[src/rtl/uart_cmd_controller.sv]
// UART command controller: turns 5-byte frames (SYNC, ADDR, DATA_H, DATA_L, CHK)
// from the asynchronous receiver into register write strobes, answers each
// frame with ACK/NAK through the transmitter handshake, and abandons frames
// whose bytes stop arriving.
module uart_cmd_controller #(
    parameter int         TIMEOUT_CYCLES = 24000,
    parameter logic [7:0] SYNC_BYTE      = 8'hA5,
    parameter logic [7:0] ACK_BYTE       = 8'h06,
    parameter logic [7:0] NAK_BYTE       = 8'h15
) (
    input  logic        clk,
    input  logic        rst,
    input  logic        rx_ready,
    input  logic [7:0]  rx_data,
    input  logic        tx_busy,
    output logic        tx_start,
    output logic [7:0]  tx_data,
    output logic        wr_en,
    output logic [7:0]  wr_addr,
    output logic [15:0] wr_data,
    output logic        busy,
    output logic        err_chk,
    output logic        err_timeout,
    output logic        err_overrun
);

    localparam int                CNT_W   = $clog2(TIMEOUT_CYCLES);
    localparam logic [CNT_W-1:0]  CNT_MAX = CNT_W'(TIMEOUT_CYCLES - 1);

    localparam logic [2:0] ST_IDLE   = 3'd0;
    localparam logic [2:0] ST_ADDR   = 3'd1;
    localparam logic [2:0] ST_DATA_H = 3'd2;
    localparam logic [2:0] ST_DATA_L = 3'd3;
    localparam logic [2:0] ST_CHK    = 3'd4;
    localparam logic [2:0] ST_COMMIT = 3'd5;
    localparam logic [2:0] ST_RESP   = 3'd6;

    logic [2:0]       state;
    logic             rx_meta;
    logic             rx_sync;
    logic             rx_prev;
    logic             byte_evt;
    logic [7:0]       addr_q;
    logic [7:0]       data_h_q;
    logic [7:0]       data_l_q;
    logic [CNT_W-1:0] tmo_cnt;
    logic             in_frame;

    assign in_frame = (state == ST_ADDR) || (state == ST_DATA_H) ||
                      (state == ST_DATA_L) || (state == ST_CHK);

    // Bring rx_ready into the clk domain and turn its rising edge into a single-cycle byte event.
    always_ff @(posedge clk) begin
        if (rst) begin
            rx_meta  <= 1'b0;
            rx_sync  <= 1'b0;
            rx_prev  <= 1'b0;
            byte_evt <= 1'b0;
        end else begin
            rx_meta  <= rx_ready;
            rx_sync  <= rx_meta;
            rx_prev  <= rx_sync;
            byte_evt <= rx_sync & ~rx_prev;
        end
    end

    // Frame parser, inter-byte timeout supervisor and registered output strobes.
    always_ff @(posedge clk) begin
        if (rst) begin
            state       <= ST_IDLE;
            tmo_cnt     <= '0;
            addr_q      <= 8'h00;
            data_h_q    <= 8'h00;
            data_l_q    <= 8'h00;
            wr_en       <= 1'b0;
            wr_addr     <= 8'h00;
            wr_data     <= 16'h0000;
            tx_data     <= 8'h00;
            err_chk     <= 1'b0;
            err_timeout <= 1'b0;
        end else begin
            wr_en       <= 1'b0;
            err_chk     <= 1'b0;
            err_timeout <= 1'b0;

            if (in_frame) begin
                if (byte_evt) begin
                    tmo_cnt <= '0;
                end else if (tmo_cnt == CNT_MAX) begin
                    tmo_cnt     <= '0;
                    err_timeout <= 1'b1;
                    state       <= ST_IDLE;
                end else begin
                    tmo_cnt <= tmo_cnt + 1'b1;
                end
            end else begin
                tmo_cnt <= '0;
            end

            case (state)
                ST_IDLE: begin
                    if (byte_evt && (rx_data == SYNC_BYTE)) begin
                        state <= ST_ADDR;
                    end
                end
                ST_ADDR: begin
                    if (byte_evt) begin
                        addr_q <= rx_data;
                        state  <= ST_DATA_H;
                    end
                end
                ST_DATA_H: begin
                    if (byte_evt) begin
                        data_h_q <= rx_data;
                        state    <= ST_DATA_L;
                    end
                end
                ST_DATA_L: begin
                    if (byte_evt) begin
                        data_l_q <= rx_data;
                        state    <= ST_CHK;
                    end
                end
                ST_CHK: begin
                    if (byte_evt) begin
                        if (rx_data == (addr_q ^ data_h_q ^ data_l_q)) begin
                            wr_en   <= 1'b1;
                            wr_addr <= addr_q;
                            wr_data <= {data_h_q, data_l_q};
                            state   <= ST_COMMIT;
                        end else begin
                            err_chk <= 1'b1;
                            tx_data <= NAK_BYTE;
                            state   <= ST_RESP;
                        end
                    end
                end
                ST_COMMIT: begin
                    tx_data <= ACK_BYTE;
                    state   <= ST_RESP;
                end
                ST_RESP: begin
                    if (!tx_busy) begin
                        state <= ST_IDLE;
                    end
                end
                default: begin
                    state <= ST_IDLE;
                end
            endcase
        end
    end

    // The response leaves in the first RESP cycle the transmitter is free; bytes
    // arriving while a frame is being committed or answered are dropped and flagged.
    always_comb begin
        tx_start    = (state == ST_RESP) && !tx_busy;
        busy        = (state != ST_IDLE);
        err_overrun = byte_evt && ((state == ST_COMMIT) || (state == ST_RESP));
    end

endmodule
[config.mk]
export PLATFORM = ihp-sg13g2
export DESIGN_NAME = uart_cmd_controller
export DESIGN_NICKNAME = d
export VERILOG_FILES = /design/src/rtl/uart_cmd_controller.sv
export SDC_FILE = /design/constraint.sdc
export NUM_CORES = 1
export LEC_CHECK = 0
export BUFFER_PORTS_ARGS = -buffer_cell sg13g2_buf_4
export CAP_MARGIN = 10
export CORE_MARGIN = 20
export CORE_UTILIZATION = 47
export DETAILED_ROUTE_END_ITERATION = 16
export PLACE_DENSITY_LB_ADDON = 0.2
export SETUP_SLACK_MARGIN = 0.3
export SYNTH_ARGS = -nofsm -noshare
export SYNTH_HDL_FRONTEND = slang
export SYNTH_SLANG_ARGS = --single-unit
[constraint.sdc]
create_clock -name clk -period 1.45 [get_ports clk]
set_input_delay 0.145 -clock clk [delete_from_list [all_inputs] [get_ports clk]]
set_output_delay 0.145 -clock clk [all_outputs]
set_load 0.05 [all_outputs]
# After elaboration in Yosys (flattened, before gate mapping)
# Cells that the tools add are included.
dict set report classes {
  add_sub_neg 1
  n_eq_ne 11
  mux 17
  bitwise_logic 7
  n_reduce_logical 19
}
# op count
set ops {}
lappend ops {{3-bit two-way mux} 9}
lappend ops {{3-bit one-hot mux with 7 select lines} 1}
lappend ops {{8-bit two-way mux} 2}
lappend ops {{8-bit one-hot mux with 2 select lines} 1}
lappend ops {{8-bit bitwise XOR} 2}
lappend ops {{15-bit by 1-bit adder with 15-bit output (second input constant)} 1}
lappend ops {{15-bit == test (second input constant)} 1}
lappend ops {{3-bit == test (second input constant)} 3}
lappend ops {{8-bit == test} 1}
lappend ops {{8-bit == test (second input constant)} 1}
lappend ops {{3-bit by 2-bit == test with 1-bit output (second input constant)} 2}
lappend ops {{2-bit AND reduction} 3}
lappend ops {{3-bit AND reduction} 2}
lappend ops {{3-bit OR reduction} 2}
lappend ops {{1-bit logical OR} 4}
lappend ops {{2-bit != test (second input constant)} 2}
lappend ops {{1-bit inverter} 4}
lappend ops {{4-bit OR reduction} 1}
lappend ops {{3-bit by 1-bit == test with 1-bit output (second input constant)} 1}
lappend ops {{1-bit logical AND} 3}
lappend ops {{3-bit logical NOT} 1}
lappend ops {{1-bit two-way mux} 3}
lappend ops {{3-bit nonzero test} 1}
lappend ops {{2-bit two-way mux} 1}
lappend ops {{other kinds (3)} 3}
dict set report totals {
  reg_bits 81
  in_bits 12
  output_inout_bits 38
  elab_cells 70
}

# Longest topological paths before layout
dict set report depth {
  word_depth 7
  mapped_depth 7
  depth_no_buf 5
}

# Least setup slack after synthesis
# No wires, ideal clock.
dict set report synth_path {
  path_kind {register to register}
  start {register data_h_q[5]}
  end {register wr_addr[0]}
  arrival_time_ns 1.084
  required_ns 1.328
  path_slack_ns 0.244
  path_stages_with_launch 8
  path_buffers 2
  synth_period_minus_slack_ns 1.206
  path_cell_list {dfrbpq_1 > xor2_1 > xnor2_1 > nor4_2 > and4_1 > buf_8 > buf_16 > mux2_1}
}
dict set report synth_via {
  elab_chain_len 4
}
# element line_no
set synth_rtl {}
lappend synth_rtl {{from (decl)} 44} ;# logic [7:0] data_h_q;
lappend synth_rtl {{from (signal assigned)} 114} ;# data_h_q <= rx_data;
lappend synth_rtl {{8-bit bitwise XOR (2 in series)} 126} ;# if (rx_data == (addr_q ^ data_h_q ^ data_l_q)) begin
lappend synth_rtl {{8-bit == test} 126}
lappend synth_rtl {{3-bit AND reduction (no line)} n/a}
lappend synth_rtl {{to (signal assigned)} 128} ;# wr_addr <= addr_q;
lappend synth_rtl {{to (decl)} 19} ;# output logic [7:0] wr_addr,
# No other way between the ends.
# A chain may end at the register's enable or synchronous reset.

# Worst setup path in the final report
dict set report layout_path {
  start {register data_h_q[0]}
  end {register wr_data[11]}
}
dict set report layout_via {
  elab_chain_len 4
}
# element line_no
set layout_rtl {}
lappend layout_rtl {{8-bit bitwise XOR (2 in series)} 126}
lappend layout_rtl {{8-bit == test} 126}
lappend layout_rtl {{3-bit AND reduction (no line)} n/a}
lappend layout_rtl {{to (signal assigned)} 129} ;# wr_data <= {data_h_q, data_l_q};
lappend layout_rtl {{to (decl)} 20} ;# output logic [15:0] wr_data,
# No other way between the ends.

==> flow_summary.ini <==
[setup_path]
arrival_ps = 1560
r2r-start = data_h_q[0]$_SDFFE_PP0P_
timing.rr.end = wr_data[11]$_SDFFE_PP0P_
critPathLaunchType = register
rr_worst_depth = 6
worstSetupPathType = reg2reg
endpoint_kind = register
cp.required_ps = 1670
rrSetupSlack_ps = 110
path_max_fanout = 8

[layout]
nets = 596
multi_input_area_um2 = 3141
regArea_um2 = 3759
nFillCells = 705
drive_gt1_share_pct = 20.48
n_antenna_cell = 0
area.growth.synth_to_final_pct = 32.67

[logic_synthesis]
synthCells = 397
seq_area_frac_synth_pct = 52.83
synth_top_cell_by_area = dfrbpq_1
synth_area_um2 = 7047
ys_ff_latch = 76
yosys-top-cells-area = dfrbpq_1 (53%), nor2b_1 (7.1%), nand2_1 (6.5%)
synth_top_area_share_pct = 52.83
ys_warn_count = 1
syn-mean-instance-area_um2 = 17.75
ys_types = 31

[routing]
vias_per_cell = 5.258
remaining_drc_errors = 0
metal2Wirelength_um = 6923
drt-initial-drc-count = 194
wl_per_cell_um = 22.24
drt-pass1-iter-count = 4
via_count = 3081
routed-wl-metal4_um = 443
dr_wl_metal3_um = 5627
wl_um = 13030
ant_nets = 0

[sta]
hold_slack_ps = 24.69
drv_fanout = 1
finalHoldViolations = 0
setup_violations = 0
relSlewSlack_pct = 87.03
period_minus_slack_ps = 1343
rsz0062_at_grt = true
fmax_mhz = 744.6
skew_ps = 7.343
drv_slew = 0
post-route-period-util_pct = 92.62
tns_ps = 0
tightest_slew_ps = 325.1

[global_routing]
globalRouteTotalUtil_pct = 6.663
antenna_found_initial = 0
grt_first_pass_wirelength_um = 19860
grt_pass1_vias = 3128
grt_max_degree = 17
grt_overflow = 0

[worst_hold_path]
whs_path_depth = 3
hold_start = rx_data[1]
hold_path.class = in2reg
hold-path-endpoint = addr_q[1]$_SDFFE_PP0P_

[clock_tree]
cts_tree = done
htree_levels = 4
clk_pin_slew_ps = 30
cts.sinks = 76
clock_latency_ps = 330
root_buffer = buf_4
cts_inserted_buffers = 17
clk_path_buf_depth = 2

[place]
gp_congestion = 0.4981
dpl.hpwl_um = 9249
port_buffers = 45

[power_and_ir_drop]
p_leak_nw = 365.7
p_per_area_nw_per_um2 = 467.2
peakVddDrop_uv = 10800

[floorplan]
rows = 31
die_y_um = 162.5
fp.dieW_um = 162.5
boundaryPins = 50
die-area_um2 = 26390
taps = 0
core_um2 = 14290
initial_core_util_pct = 49.33

[status]
status = finished, violations left
violations = max-fanout violations

[job]
max_cap_viol_count = 0
-- worst max-delay path by stage --
stage | start | slack, ps | to
after floorplan | data_h_q[4]$_SDFFE_PP0P_ | 260 | wr_addr[0]$_SDFFE_PP0P_
after global placement | rx_data[1] | 100 | wr_data[6]$_SDFFE_PP0P_
after detailed placement | rx_data[4] | 70 | wr_data[4]$_SDFFE_PP0P_
after CTS | addr_q[2]$_SDFFE_PP0P_ | 160 | wr_data[11]$_SDFFE_PP0P_
after global routing | data_h_q[0]$_SDFFE_PP0P_ | 50 | wr_data[11]$_SDFFE_PP0P_
final | data_h_q[0]$_SDFFE_PP0P_ | 110 | wr_data[11]$_SDFFE_PP0P_
-- kinds of logic after synthesis --
kind of cell | synth area share [%]
simple gates | 22.89
flops | 52.83
mux | 6.437
compound gates | 5.690
buf+inv | 4.119
other cells | 0.2060
xor+xnor | 7.827
-- cells in the mapped netlist --
library cell / number
nand2b_1: 10
and4_1: 2
nor2b_2: 3
and2_1: 4
dfrbpq_1: 76
nor4_2: 2
nand2_1: 63
nand4_1: 2
nand3_1: 7
o21ai_1: 5
xor2_1: 13
nor4_1: 7
a21o_1: 4
nor2_1: 21
buf_16: 2
or2_1: 1
nor3_1: 5
buf_8: 1
nor2b_1: 55
mux2_1: 25
inv_1: 4
tielo: 1
buf_2: 1
a221oi_1: 1
xnor2_1: 25
buf_1: 20
or3_1: 2
tiehi: 1
nand3b_1: 1
a21oi_1: 32
and3_1: 1
-- cell type report --
| cell class | instances | area share [%] |
|---|---|---|
| inverters | 4 | 0.2329 |
| flip-flops and latches | 76 | 40.21 |
| tie cells | 80 | 6.210 |
| clock buffers | 17 | 4.192 |
| clock inverters | 4 | 0.2329 |
| repair buffers | 114 | 15.33 |
| multi-input cells | 291 | 33.59 |
-- layout by cell type (no fill, tap or decap), types with 5 or more instances in the layout --
cell           synthesis  routed
xor2_1                13      13
xnor2_1               25      25
dfrbpq_2               0      20
inv_1                  4       8
nand3_1                7       7
buf_8                  1      24
nand2_1               63      62
mux2_1                25      25
tiehi                  1      76
o21ai_1                5       5
dlygate4sd3_1          0      16
buf_2                  1       6
dfrbpq_1              76      56
nor2b_1               55      54
nor4_2                 2       7
nor2_1                21      19
buf_1                 20      40
nand2b_1              10      10
buf_4                  0      45
a21oi_1               32      29
-- power breakdown --
group	switching [mW]	total (mW)	internal (mW)
combinational	0.0812	0.138	0.0571
clock	0.548	1.39	0.839
sequential	0.00136	2.84	2.84
-- critical path: stages (launching register included) --
cell,delay (ps)
dfrbpq_1,210
xor2_1,160
xnor2_1,120
nor4_2,150
and4_2,300
buf_8,130
mux2_1,160
-- layer usage --
layer	part of all wire [%]	up-vias	GRT usage [%]
Metal1	-	1649	-
Metal2	53	1361	16.34
Metal3	43	68	10.81
Metal4	3.4	3	0.1565
Metal5	0.28	-	0
-- through the flow --
step           area [um2]  util (%)  cells  worst slack (ps)  total power [mW]
2_1_floorplan        7615         -    475             256.8             2.938
3_3_place_gp         8199     57.39    523             99.10             2.973
3_5_place_dp         8199     57.39    523             67.98             2.974
4_1_cts              8981     62.87    564             164.3             4.376
5_1_grt              9350     65.44    586             51.49             4.493
6_report             9350     65.44    586             107.0             4.368
-- state kept, by name, indices dropped and copies added, names as in the netlist, 3 cells and up --
register / count
addr_q: 8
data_h_q: 8
data_l_q: 8
state: 3
tmo_cnt: 15
tx_data: 3
wr_addr: 8
wr_data: 16
-- repair_timing --
action / CTS / global route
endpoints found under the setup margin: 50 / 51
hold buffers: 10 / 6
gates resized for setup: 28 / 30
setup buffers: 10 / 16
pin swaps: 15 / 19
hold endpoints to repair: 17 / 6
Note: power is estimated with default switching activity, not from simulation.
